### config.mk
export PLATFORM = ihp-sg13g2
export DESIGN_NAME = fifo_sync_ext
export DESIGN_NICKNAME = d
export VERILOG_FILES = /design/src/rtl/fifo_sync_ext.sv
export SDC_FILE = /design/constraint.sdc
export NUM_CORES = 1
export LEC_CHECK = 0
export CAP_MARGIN = 40
export CORE_MARGIN = 35
export CORE_UTILIZATION = 55
export DETAILED_ROUTE_END_ITERATION = 12
export DONT_BUFFER_PORTS = 1
export HOLD_SLACK_MARGIN = 0.02
export PLACE_DENSITY = 0.78
export SLEW_MARGIN = 20
export SYNTH_ARGS = -nofsm -noshare
export SYNTH_HDL_FRONTEND = slang
export SYNTH_SLANG_ARGS = --single-unit
export TNS_END_PERCENT = 20
### constraint.sdc
create_clock -name clkIn -period 1.2 [get_ports clkIn]
set_input_delay 0.12 -clock clkIn [delete_from_list [all_inputs] [get_ports clkIn]]
set_output_delay 0.12 -clock clkIn [all_outputs]
set_load 0.01 [all_outputs]
### src/rtl/fifo_sync_ext.sv
// Single-clock FIFO with simultaneous read/write, optional first-word-fall-through,
// programmable almost-full/almost-empty flags, occupancy count and sticky error flags.
module fifo_sync_ext #(
  parameter int DATA_WIDTH          = 8,
  parameter int FIFO_DEPTH          = 16,
  parameter int COUNT_WIDTH         = 5,
  parameter int FWFT_MODE           = 0,
  parameter int ALMOST_FULL_THRESH  = 14,
  parameter int ALMOST_EMPTY_THRESH = 2
) (
  input  logic                   clkIn,
  input  logic                   rstIn,
  input  logic                   wrEnIn,
  input  logic [DATA_WIDTH-1:0]  wrDataIn,
  input  logic                   rdEnIn,
  input  logic                   clrErrIn,
  output logic [DATA_WIDTH-1:0]  rdDataOut,
  output logic                   rdValidOut,
  output logic                   isEmptyOut,
  output logic                   isFullOut,
  output logic                   isAlmostEmptyOut,
  output logic                   isAlmostFullOut,
  output logic [COUNT_WIDTH-1:0] dataCountOut,
  output logic                   overflowOut,
  output logic                   underflowOut
);

  localparam int PTR_WIDTH = (FIFO_DEPTH > 2) ? $clog2(FIFO_DEPTH) : 1;
  localparam logic [COUNT_WIDTH-1:0] DEPTH_CNT = COUNT_WIDTH'(FIFO_DEPTH);
  localparam logic [COUNT_WIDTH-1:0] AF_CNT    = COUNT_WIDTH'(ALMOST_FULL_THRESH);
  localparam logic [COUNT_WIDTH-1:0] AE_CNT    = COUNT_WIDTH'(ALMOST_EMPTY_THRESH);
  localparam logic [PTR_WIDTH-1:0]   LAST_PTR  = PTR_WIDTH'(FIFO_DEPTH - 1);

  logic [DATA_WIDTH-1:0]  mem [FIFO_DEPTH];
  logic [PTR_WIDTH-1:0]   wrPtr;
  logic [PTR_WIDTH-1:0]   rdPtr;
  logic [COUNT_WIDTH-1:0] count;
  logic                   wrAcc;
  logic                   rdAcc;

  // Handshake: a request (wrEnIn / rdEnIn) is sampled on every rising edge and
  // transfers a word only when its accept (wrAcc / rdAcc) is high at that edge;
  // a full FIFO takes a write only if a read frees a slot in the same cycle.
  assign rdAcc = rdEnIn & (count != '0);
  assign wrAcc = wrEnIn & ((count < DEPTH_CNT) | rdAcc);

  assign dataCountOut     = count;
  assign isEmptyOut       = (count == '0);
  assign isFullOut        = (count == DEPTH_CNT);
  assign isAlmostEmptyOut = (count <= AE_CNT);
  assign isAlmostFullOut  = (count >= AF_CNT);

  // Storage is deliberately not reset.
  always_ff @(posedge clkIn) begin
    if (wrAcc) mem[wrPtr] <= wrDataIn;
  end

  always_ff @(posedge clkIn) begin
    if (rstIn) begin
      wrPtr <= '0;
      rdPtr <= '0;
      count <= '0;
    end else begin
      if (wrAcc) wrPtr <= (wrPtr == LAST_PTR) ? '0 : wrPtr + 1'b1;
      if (rdAcc) rdPtr <= (rdPtr == LAST_PTR) ? '0 : rdPtr + 1'b1;
      case ({wrAcc, rdAcc})
        2'b10:   count <= count + 1'b1;
        2'b01:   count <= count - 1'b1;
        default: count <= count;
      endcase
    end
  end

  // A new error in the same cycle wins over a clear request.
  always_ff @(posedge clkIn) begin
    if (rstIn) begin
      overflowOut  <= 1'b0;
      underflowOut <= 1'b0;
    end else begin
      if (wrEnIn && !wrAcc)  overflowOut <= 1'b1;
      else if (clrErrIn)     overflowOut <= 1'b0;
      if (rdEnIn && !rdAcc)  underflowOut <= 1'b1;
      else if (clrErrIn)     underflowOut <= 1'b0;
    end
  end

  generate
    if (FWFT_MODE != 0) begin : gFwft
      // Head word is presented directly; masked to zero while empty.
      assign rdDataOut  = isEmptyOut ? '0 : mem[rdPtr];
      assign rdValidOut = !isEmptyOut;
    end else begin : gStd
      logic [DATA_WIDTH-1:0] rdDataQ;
      logic                  rdValidQ;
      always_ff @(posedge clkIn) begin
        if (rstIn) begin
          rdDataQ  <= '0;
          rdValidQ <= 1'b0;
        end else begin
          rdValidQ <= rdAcc;
          if (rdAcc) rdDataQ <= mem[rdPtr];
        end
      end
      assign rdDataOut  = rdDataQ;
      assign rdValidOut = rdValidQ;
    end
  endgenerate

endmodule

==> reports/results.tsv, run 1 <==
metric	value	unit
chipHeight	224.4	um
cts_tree	done	
layout-area-overhead-vs-synth	24.21	%
synthCells	500	
post_drt_via_cell_ratio	6.037	
holdWs	0.07223	ns
cts_made_buffers	49	
timing.clock.skew	0.005145	ns
setup_viol	0	
core_region_area	23300	sq um
synth.top_cell.area_share	0.5682	
die_width	224.4	um
worst_slack_at_placement	0.03423	ns
crit_slowest_cell	dfrbpq_2	
routed-via-count	4443	
postSynthRegisterBits	152	
first_iter_violations	311	
grt_pass1_wl	35310	um
grt_remaining_overflow	0	
well_tap_count	0	
maxClockFrequency	0.8618	GHz
antenna_left	0	
design.portCount	33	
worst-slew-pin-transition	0.2910	ns
ys.flop_type	dfrbpq_1	
globalRoutemetal2Util	0.1456	
die_area	50340	sq um
synth.distinct_cells	30	
grt_util_metal4	0.001097	
portBuffers	0	
dp.final_hpwl	16440	um
detailedRoute.firstPassIterationCount	4	
grt_max_degree	26	
gr_busiest_metal	Metal2	
numClockSinks	152	
yosys.area.top_type	dfrbpq_1	
layout-drive-gt1-share	0.1318	
clkSlewWorstSetupHoldPaths	0.03	ns
yosys_warnings	1	
grt_pass1_vias	4713	
outcome	finished with violations	
timing.critical_path.fanout_max	5	
residual_drc_count	0	
routabilityCongestion	0.5117	
standard_cell_row_count	40	
post-synth-top-count-cell	dfrbpq_1	
setup-tns-final	0	ns
cts_htree_levels	5	
antenna_violations_before_repair	0	
syn_avg_cell_area	26.21	sq um
start_util	0.5625	
critPathLaunchType	register	
worst_path_largest_cell_delay	0.18	ns
worst_skew_pair.late_latency	0.37	ns
failed_checks	max-fanout violations	
design_power_total	15.66	mW
post-route-min-period	1.160	ns
drt-wirelength-per-cell	32.87	um
endpoint_kind	register	
nets	743	
worstSetupPathType	reg -> reg	
layout.cell_area.non_filler	16280	sq um
dpl-instance-area	14280	sq um
clock-root-buffer	buf_8	
hp-class	in -> reg	
grtUsagemetal3	0.1020	
worst_setup_slack_final	0.03970	ns
power_density_relative_to_cell_area	961.8	nW/um^2
synth_top_cells_by_count	152 x dfrbpq_1, 132 x mux2_1, 40 x mux4_1, 26 x nor2_1, 25 x buf_1	
synth_sequential_area_ratio	0.5682	
cap_viol_max_count	0	
route.final.wire_length	24190	um
fin_crit_sh	0.9669	
hold_viol	0	
crit_arrival	1.41	ns
grt.total_usage	0.06108	
netlist_area	13110	sq um
pins_over_their_fanout_limit	1	
unrepaired_setup_endpoints_after_global_routing	true	
report.final.slew_viol_count	0	
synthTopCellsByArea	dfrbpq_1 57%, mux2_1 18%, mux4_1 12%, buf_4 1.7%, nor2_1 1.4%	
worst_ep_required_time	1.45	ns
leakage	575.4	nW
worst_slew_margin_relative_to_its_limit	0.8839	
n_antenna_cell	0	
cp_cell_sequence	nand2b_1, and2_2, nand3b_1, nor2_1, buf_4, mux2_1	
max-clock-path-buffers	3	
vdd.ir_drop.worst	12.93	mV
cells in the final DEF, fill, tap and decap left out, types with 4 or more instances in the layout:
cell type,Yosys,routed
a21oi_1,12,12
buf_1,25,37
buf_16,0,17
buf_2,10,11
buf_8,7,53
dfrbpq_1,152,148
dfrbpq_2,0,4
dlygate4sd3_1,0,13
inv_1,4,12
mux2_1,132,131
mux4_1,40,40
nand2_1,16,16
nand2b_1,15,15
nand3_1,5,5
nor2_1,26,23
nor2b_1,7,6
tiehi,1,152
xnor2_1,4,4
xor2_1,6,6
final timing paths:
check	startpoint	endpoint	slack (ns)	cells after the start
worst max-delay path	dataCountOut[4]	mem[11][1]	0.04	6
worst max register to register	dataCountOut[4]	mem[11][1]	0.04	6
worst min-delay path	wrEnIn	wrPtr[0]	0.07	4
worst min register to register	mem[13][4]	mem[13][4]	0.32	1
cell families (layout without fill, tap and decap cells):
kind of cell,after synthesis,in the layout,share of synthesized area
other cells,1,152,0.0005538
xor+xnor,10,10,0.01108
buf+inv,61,146,0.05164
flops,152,152,0.5682
mux,172,172,0.2990
simple gates,86,86,0.05621
compound gates,18,18,0.01329
worst max-delay path: cells and delay by family, from the launching register on:
family,cells,cell delay (ns)
AND/OR/NAND/NOR,4,0.52
flip-flops,1,0.18
buffers and inverters,1,0.17
multiplexers,1,0.17
flip-flops by register name (all words and copies together) (netlist names):
register,cells
rdValidOut,1
rdPtr,4
underflowOut,1
dataCountOut,5
wrPtr,4
overflowOut,1
mem,128
rdDataOut,8
per-stage QoR:
stage | utilization | cells
final | 0.6988 | 736
after CTS | 0.6885 | 711
after floorplan | - | 651
after detailed placement | 0.6129 | 642
after global routing | 0.6988 | 736
after global placement | 0.6129 | 642
power by group:
part,internal [mW],total [mW],switching [mW]
Clock,3.97,5.71,1.74
Combinational,1.31,2.06,0.748
Sequential,7.62,7.89,0.266
metal layers:
layer,up-vias,wire (um)
Metal4,0,491
Metal1,2275,-
Metal5,-,0
Metal3,72,10780
Metal2,2096,12920
final cells by class:
class | count | area, sq um
flip-flops and latches | 152 | 7454
fillers | 938 | 7018
repair buffers | 85 | 1141
clock inverters | 8 | 43.55
tie cells | 152 | 1103
multi-input cells | 286 | 5011
clock buffers | 49 | 1504
inverters | 4 | 21.77
timing repair:
action	in CTS	in global routing
resized for setup	3	15
hold buffers	12	1
pin swaps	0	4
gates cloned	0	0
endpoints found under the setup margin	3	65
hold endpoints to repair	152	1
setup buffers	0	3
Power figures use the tool's default switching activity.
==> run 2, diff against run 1 <==
- BUFFER_PORTS_ARGS: default -> -buffer_cell sg13g2_buf_4
- DONT_BUFFER_PORTS: 1 -> default
- GPL_ROUTABILITY_DRIVEN: default -> 0
- PLACE_DENSITY: 0.78 -> 0.79
==> run 2 against run 1 <==
Largest power group unchanged. Sequential share of layout area down 1.4 points. The flow finishes with violations (max-fanout violations, negative setup slack). Non-clock buffer count rose by 35. Cell area is 3.1% higher. Clock skew shrank 0.0010 ns. Maximum frequency down 4.8%.
==> reports/results.tsv, run 2 (synthesis gave the netlist of run 1 again) <==
metric	value	unit
n_antenna_cell	0	
worst_ep_required_time	1.08	ns
grt.total_usage	0.06273	
final_core_util	0.7204	
largest_register_ff_count	128	
well_tap_count	0	
failed_checks	max-fanout violations, negative setup slack	
setup_viol	1	
clock-root-buffer	buf_8	
hold_viol	0	
report.final.slew_viol_count	0	
hp-class	in -> reg	
timing.clock.skew	0.004150	ns
timing.critical_path.fanout_max	7	
worst-slew-pin-transition	0.2298	ns
cts_tree	done	
timing.reg2reg.setup_slack	0.04	ns
worst_hold_path.num_cells	4	
mostFrequentLayoutCell	tiehi	
largest_register	mem	
leakage	550.6	nW
routed-via-count	4461	
portBuffers	32	
antenna_violations_before_repair	0	
cts_made_buffers	49	
layout_common_cells	152 x tiehi, 149 x dfrbpq_1, 131 x mux2_1	
pins_over_their_fanout_limit	1	
maxClockFrequency	0.8206	GHz
drt-wirelength-per-cell	30.93	um
fin_crit_sh	1.015	
total_length_of_routed_metal3_wires	10360	um
max-clock-path-buffers	3	
number_of_cells_traversed_by_the_worst_register_to_register_path	7	
grt_pass1_wl	36150	um
numClockSinks	152	
outcome	finished with violations	
nets	778	
critPathLaunchType	register	
metal2_length	13250	um
dp.cells	694	
die_width	224.4	um
layout-drive-gt1-share	0.1764	
chipHeight	224.4	um
first_iter_violations	155	
route.final.wire_length	23850	um
power_density_relative_to_cell_area	945.2	nW/um^2
min_from	rdEnIn	
r2r_end	mem[4][5]	
detailedRoute.firstPassIterationCount	4	
post_drt_via_cell_ratio	5.786	
highest_layer	Metal4	
standard_cell_row_count	40	
r2r_start	dataCountOut[4]	
layout-area-overhead-vs-synth	28.06	%
grt_max_degree	17	
worst_skew_pair.late_latency	0.37	ns
dp.final_hpwl	17210	um
min_delay_worst_endpoint	underflowOut	
wl_metal4	234	um
residual_drc_count	0	
worstSetupPathType	reg -> out	
cts_htree_levels	5	
vdd.ir_drop.worst	9.218	mV
fillCellCount	928	
grt_remaining_overflow	0	
grt_pass1_vias	4958	
design.portCount	33	
endpoint_kind	output port	
post-route-min-period	1.219	ns
crit_arrival	1.10	ns
core_region_area	23300	sq um
die_area	50340	sq um
worst_setup_slack_final	-0.01857	ns
finish.cell_count_without_fillers	771	
unrepaired_setup_endpoints_after_global_routing	true	
cap_viol_max_count	0	
clkSlewWorstSetupHoldPaths	0.03	ns
antenna_left	0	
start_util	0.5625	
worst_slew_margin_relative_to_its_limit	0.9083	
holdWs	0.09703	ns
setup-tns-final	-0.01857	ns
## run 2: worst max path at each step
stage,startpoint,endpoint,slack [ns],cells past startpoint
after floorplan,dataCountOut[4],mem[5][0],0.06,8
after global placement,rdEnIn,mem[7][0],-0.05,7
after detailed placement,rdEnIn,mem[7][4],-0.08,7
after CTS,dataCountOut[0],isAlmostEmptyOut,-0.02,5
after global routing,dataCountOut[0],isAlmostEmptyOut,-0.07,5
final,dataCountOut[0],isAlmostEmptyOut,-0.02,5
## run 2: metrics by stage
stage	power, mW	area (sq um)	setup slack (ns)
floorplan	9.377	14200	0.05892
global placement	9.954	14850	-0.04891
detailed placement	10.01	14850	-0.08124
CTS	15.81	16610	-0.01569
global route	16.31	16780	-0.07449
finish	15.86	16780	-0.01857
## run 2: final cells by class
cell class                 count  area [sq um]  share of cell area
clock buffer                  49          1504             0.08962
clock inverter                 8         43.55            0.002595
inverter                       4         21.77            0.001297
multi-input combinational    286          5013              0.2987
sequential                   152          7452              0.4440
tie                          152          1103             0.06573
timing repair buffer         120          1646             0.09805
## run 2: what timing repair did
item,CTS,global route
gates cloned,0,0
endpoints found under the hold margin,22,0
hold buffers,9,0
resized for setup,8,16
setup buffers,3,8
endpoints found under the setup margin,39,103
pin swaps,3,5
## run 2: routing by layer
| metal | up-vias | track usage |
|---|---|---|
| Metal1 | 2338 | - |
| Metal2 | 2069 | 0.1559 |
| Metal3 | 54 | 0.1005 |
| Metal5 | - | 0 |
| Metal4 | 0 | 0.0001688 |
## run 2: report_power, final
part | internal, mW | total, mW | switching, mW
sequential | 7.62 | 7.84 | 0.219
clock | 3.97 | 5.74 | 1.76
combinational | 1.47 | 2.29 | 0.818
## run 2: worst max-delay path, stage by stage (launching register included)
cell      delay, ns
dfrbpq_2       0.19
buf_8          0.09
buf_8          0.07
and2_2         0.10
nor4_2         0.14
buf_4          0.14
==> run 3, diff against run 2 <==
- CORE_UTILIZATION: 55 -> 38
- PLACE_DENSITY: 0.79 -> 0.59
==> run 3 against run 2 <==
The run ends with max-fanout violations unresolved. Cell count increased by 0.78%. Combinational power about the same. Via count decreased by 0.76%. Global-route usage decreased by 1.1 points.
==> reports/results.tsv, run 3 (synthesis gave the netlist of run 1 again) <==
metric	value	unit
detailedRoute.firstPassIterationCount	4	
mostFrequentLayoutCell	tiehi	
maxClockFrequency	0.8632	GHz
layout-drive-gt1-share	0.1776	
cts_made_buffers	49	
n_antenna_cell	0	
worst_skew_pair.late_latency	0.37	ns
unrepaired_setup_endpoints_after_global_routing	true	
grt_remaining_overflow	0	
numClockSinks	152	
pins_over_their_fanout_limit	1	
post-route-min-period	1.159	ns
start_util	0.3898	
cts_htree_levels	5	
grt_pass1_wl	37640	um
layout-area-overhead-vs-synth	29.53	%
number_of_cells_traversed_by_the_worst_register_to_register_path	7	
core_region_area	33620	sq um
hold_viol	0	
r2r_end	mem[12][0]	
dp.final_hpwl	17820	um
layout_common_cells	152 x tiehi, 146 x dfrbpq_1, 131 x mux2_1	
power_density_relative_to_cell_area	934.1	nW/um^2
largest_register_ff_count	128	
critPathLaunchType	register	
timing.reg2reg.setup_slack	0.05	ns
worst_ep_required_time	1.08	ns
worst-slew-pin-transition	0.2368	ns
clkSlewWorstSetupHoldPaths	0.02	ns
design_power_total	15.86	mW
r2r_start	dataCountOut[4]	
outcome	finished with violations	
setup_viol	0	
die_width	255.7	um
crit_path_start	dataCountOut[0]	
grt_max_degree	17	
clock-root-buffer	buf_8	
cap_viol_max_count	0	
crit_arrival	1.04	ns
first_iter_violations	147	
report.final.slew_viol_count	0	
post_drt_via_cell_ratio	5.698	
hp-class	in -> reg	
vdd.ir_drop.worst	17.86	mV
endpoint_kind	output port	
worst_slew_margin_relative_to_its_limit	0.9055	
grt_pass1_vias	4964	
well_tap_count	0	
largest_register	mem	
drt-wirelength-per-cell	31.88	um
portBuffers	32	
nets	784	
worstSetupPathType	reg -> out	
die_area	65390	sq um
residual_drc_count	0	
antenna_left	0	
standard_cell_row_count	48	
cts_tree	done	
design.portCount	33	
endpoint	isEmptyOut	
grt.total_usage	0.05140	
route.final.wire_length	24770	um
leakage	1177	nW
final_core_util	0.5050	
chipHeight	255.7	um
timing.clock.skew	0.004480	ns
antenna_violations_before_repair	0	
routed-via-count	4427	
max-clock-path-buffers	3	
worst_hold_path.num_cells	4	
failed_checks	max-fanout violations	
timing.critical_path.fanout_max	5	
fin_crit_sh	0.9654	
## run 3: cell types whose count changed in the layout (fill, tap and decap cells not counted), sizes merged
cell / delta
buf: +4
dlygate4sd3: +2
## run 3: area by class of cell
cell class / instances / area (sq um)
repair buffers: 126 / 1838
clock buffers: 49 / 1504
tie cells: 152 / 1103
fillers: 1786 / 16640
clock inverters: 8 / 43.55
flip-flops and latches: 152 / 7457
multi-input cells: 286 / 5008
inverters: 4 / 21.77
## run 3: power by group
group | internal (mW) | switching, mW
registers | 7.62 | 0.223
logic | 1.50 | 0.779
clock network | 3.97 | 1.76
## run 3: layer usage
layer   global-route usage  routed length, um
Metal5                   0                  0
Metal4                   0                279
Metal3             0.08828              11610
Metal2              0.1203              12880
## run 3: worst min path at each step
stage / startpoint / endpoint / slack (ns)
2_1_floorplan: wrEnIn / overflowOut / 0.23
4_1_cts: rdEnIn / underflowOut / 0.03
3_5_place_dp: rstIn / rdDataOut[5] / 0.27
3_3_place_gp: rstIn / rdDataOut[5] / 0.27
5_1_grt: rdEnIn / underflowOut / 0.03
6_report: rdEnIn / underflowOut / 0.06
## run 3: timing repair
| action | CTS | global route |
|---|---|---|
| hold buffers | 11 | 0 |
| cloned | 0 | 0 |
| gates resized for setup | 7 | 20 |
| hold endpoints to repair | 22 | 0 |
| setup buffers | 2 | 6 |
| pin swaps | 1 | 4 |
| setup endpoints to repair | 25 | 118 |
## run 3: worst max-delay path: stages, from the launching register on
cell	delay [ns]
dfrbpq_2	0.21
or4_1	0.26
nor2_2	0.11
buf_8	0.10
## run 3: through the flow
step	instances	setup TNS, ns	setup WS, ns	instance area, sq um	hold slack [ns]
3_3_place_gp	701	-1.069	-0.07277	15060	0.2697
4_1_cts	771	-0.006290	-0.006290	16830	0.02775
5_1_grt	777	-0.05558	-0.03229	16980	0.03299
6_report	777	0	0.04147	16980	0.06011
3_5_place_dp	701	-1.072	-0.07488	15060	0.2655
2_1_floorplan	651	0	0.05892	14200	0.2324
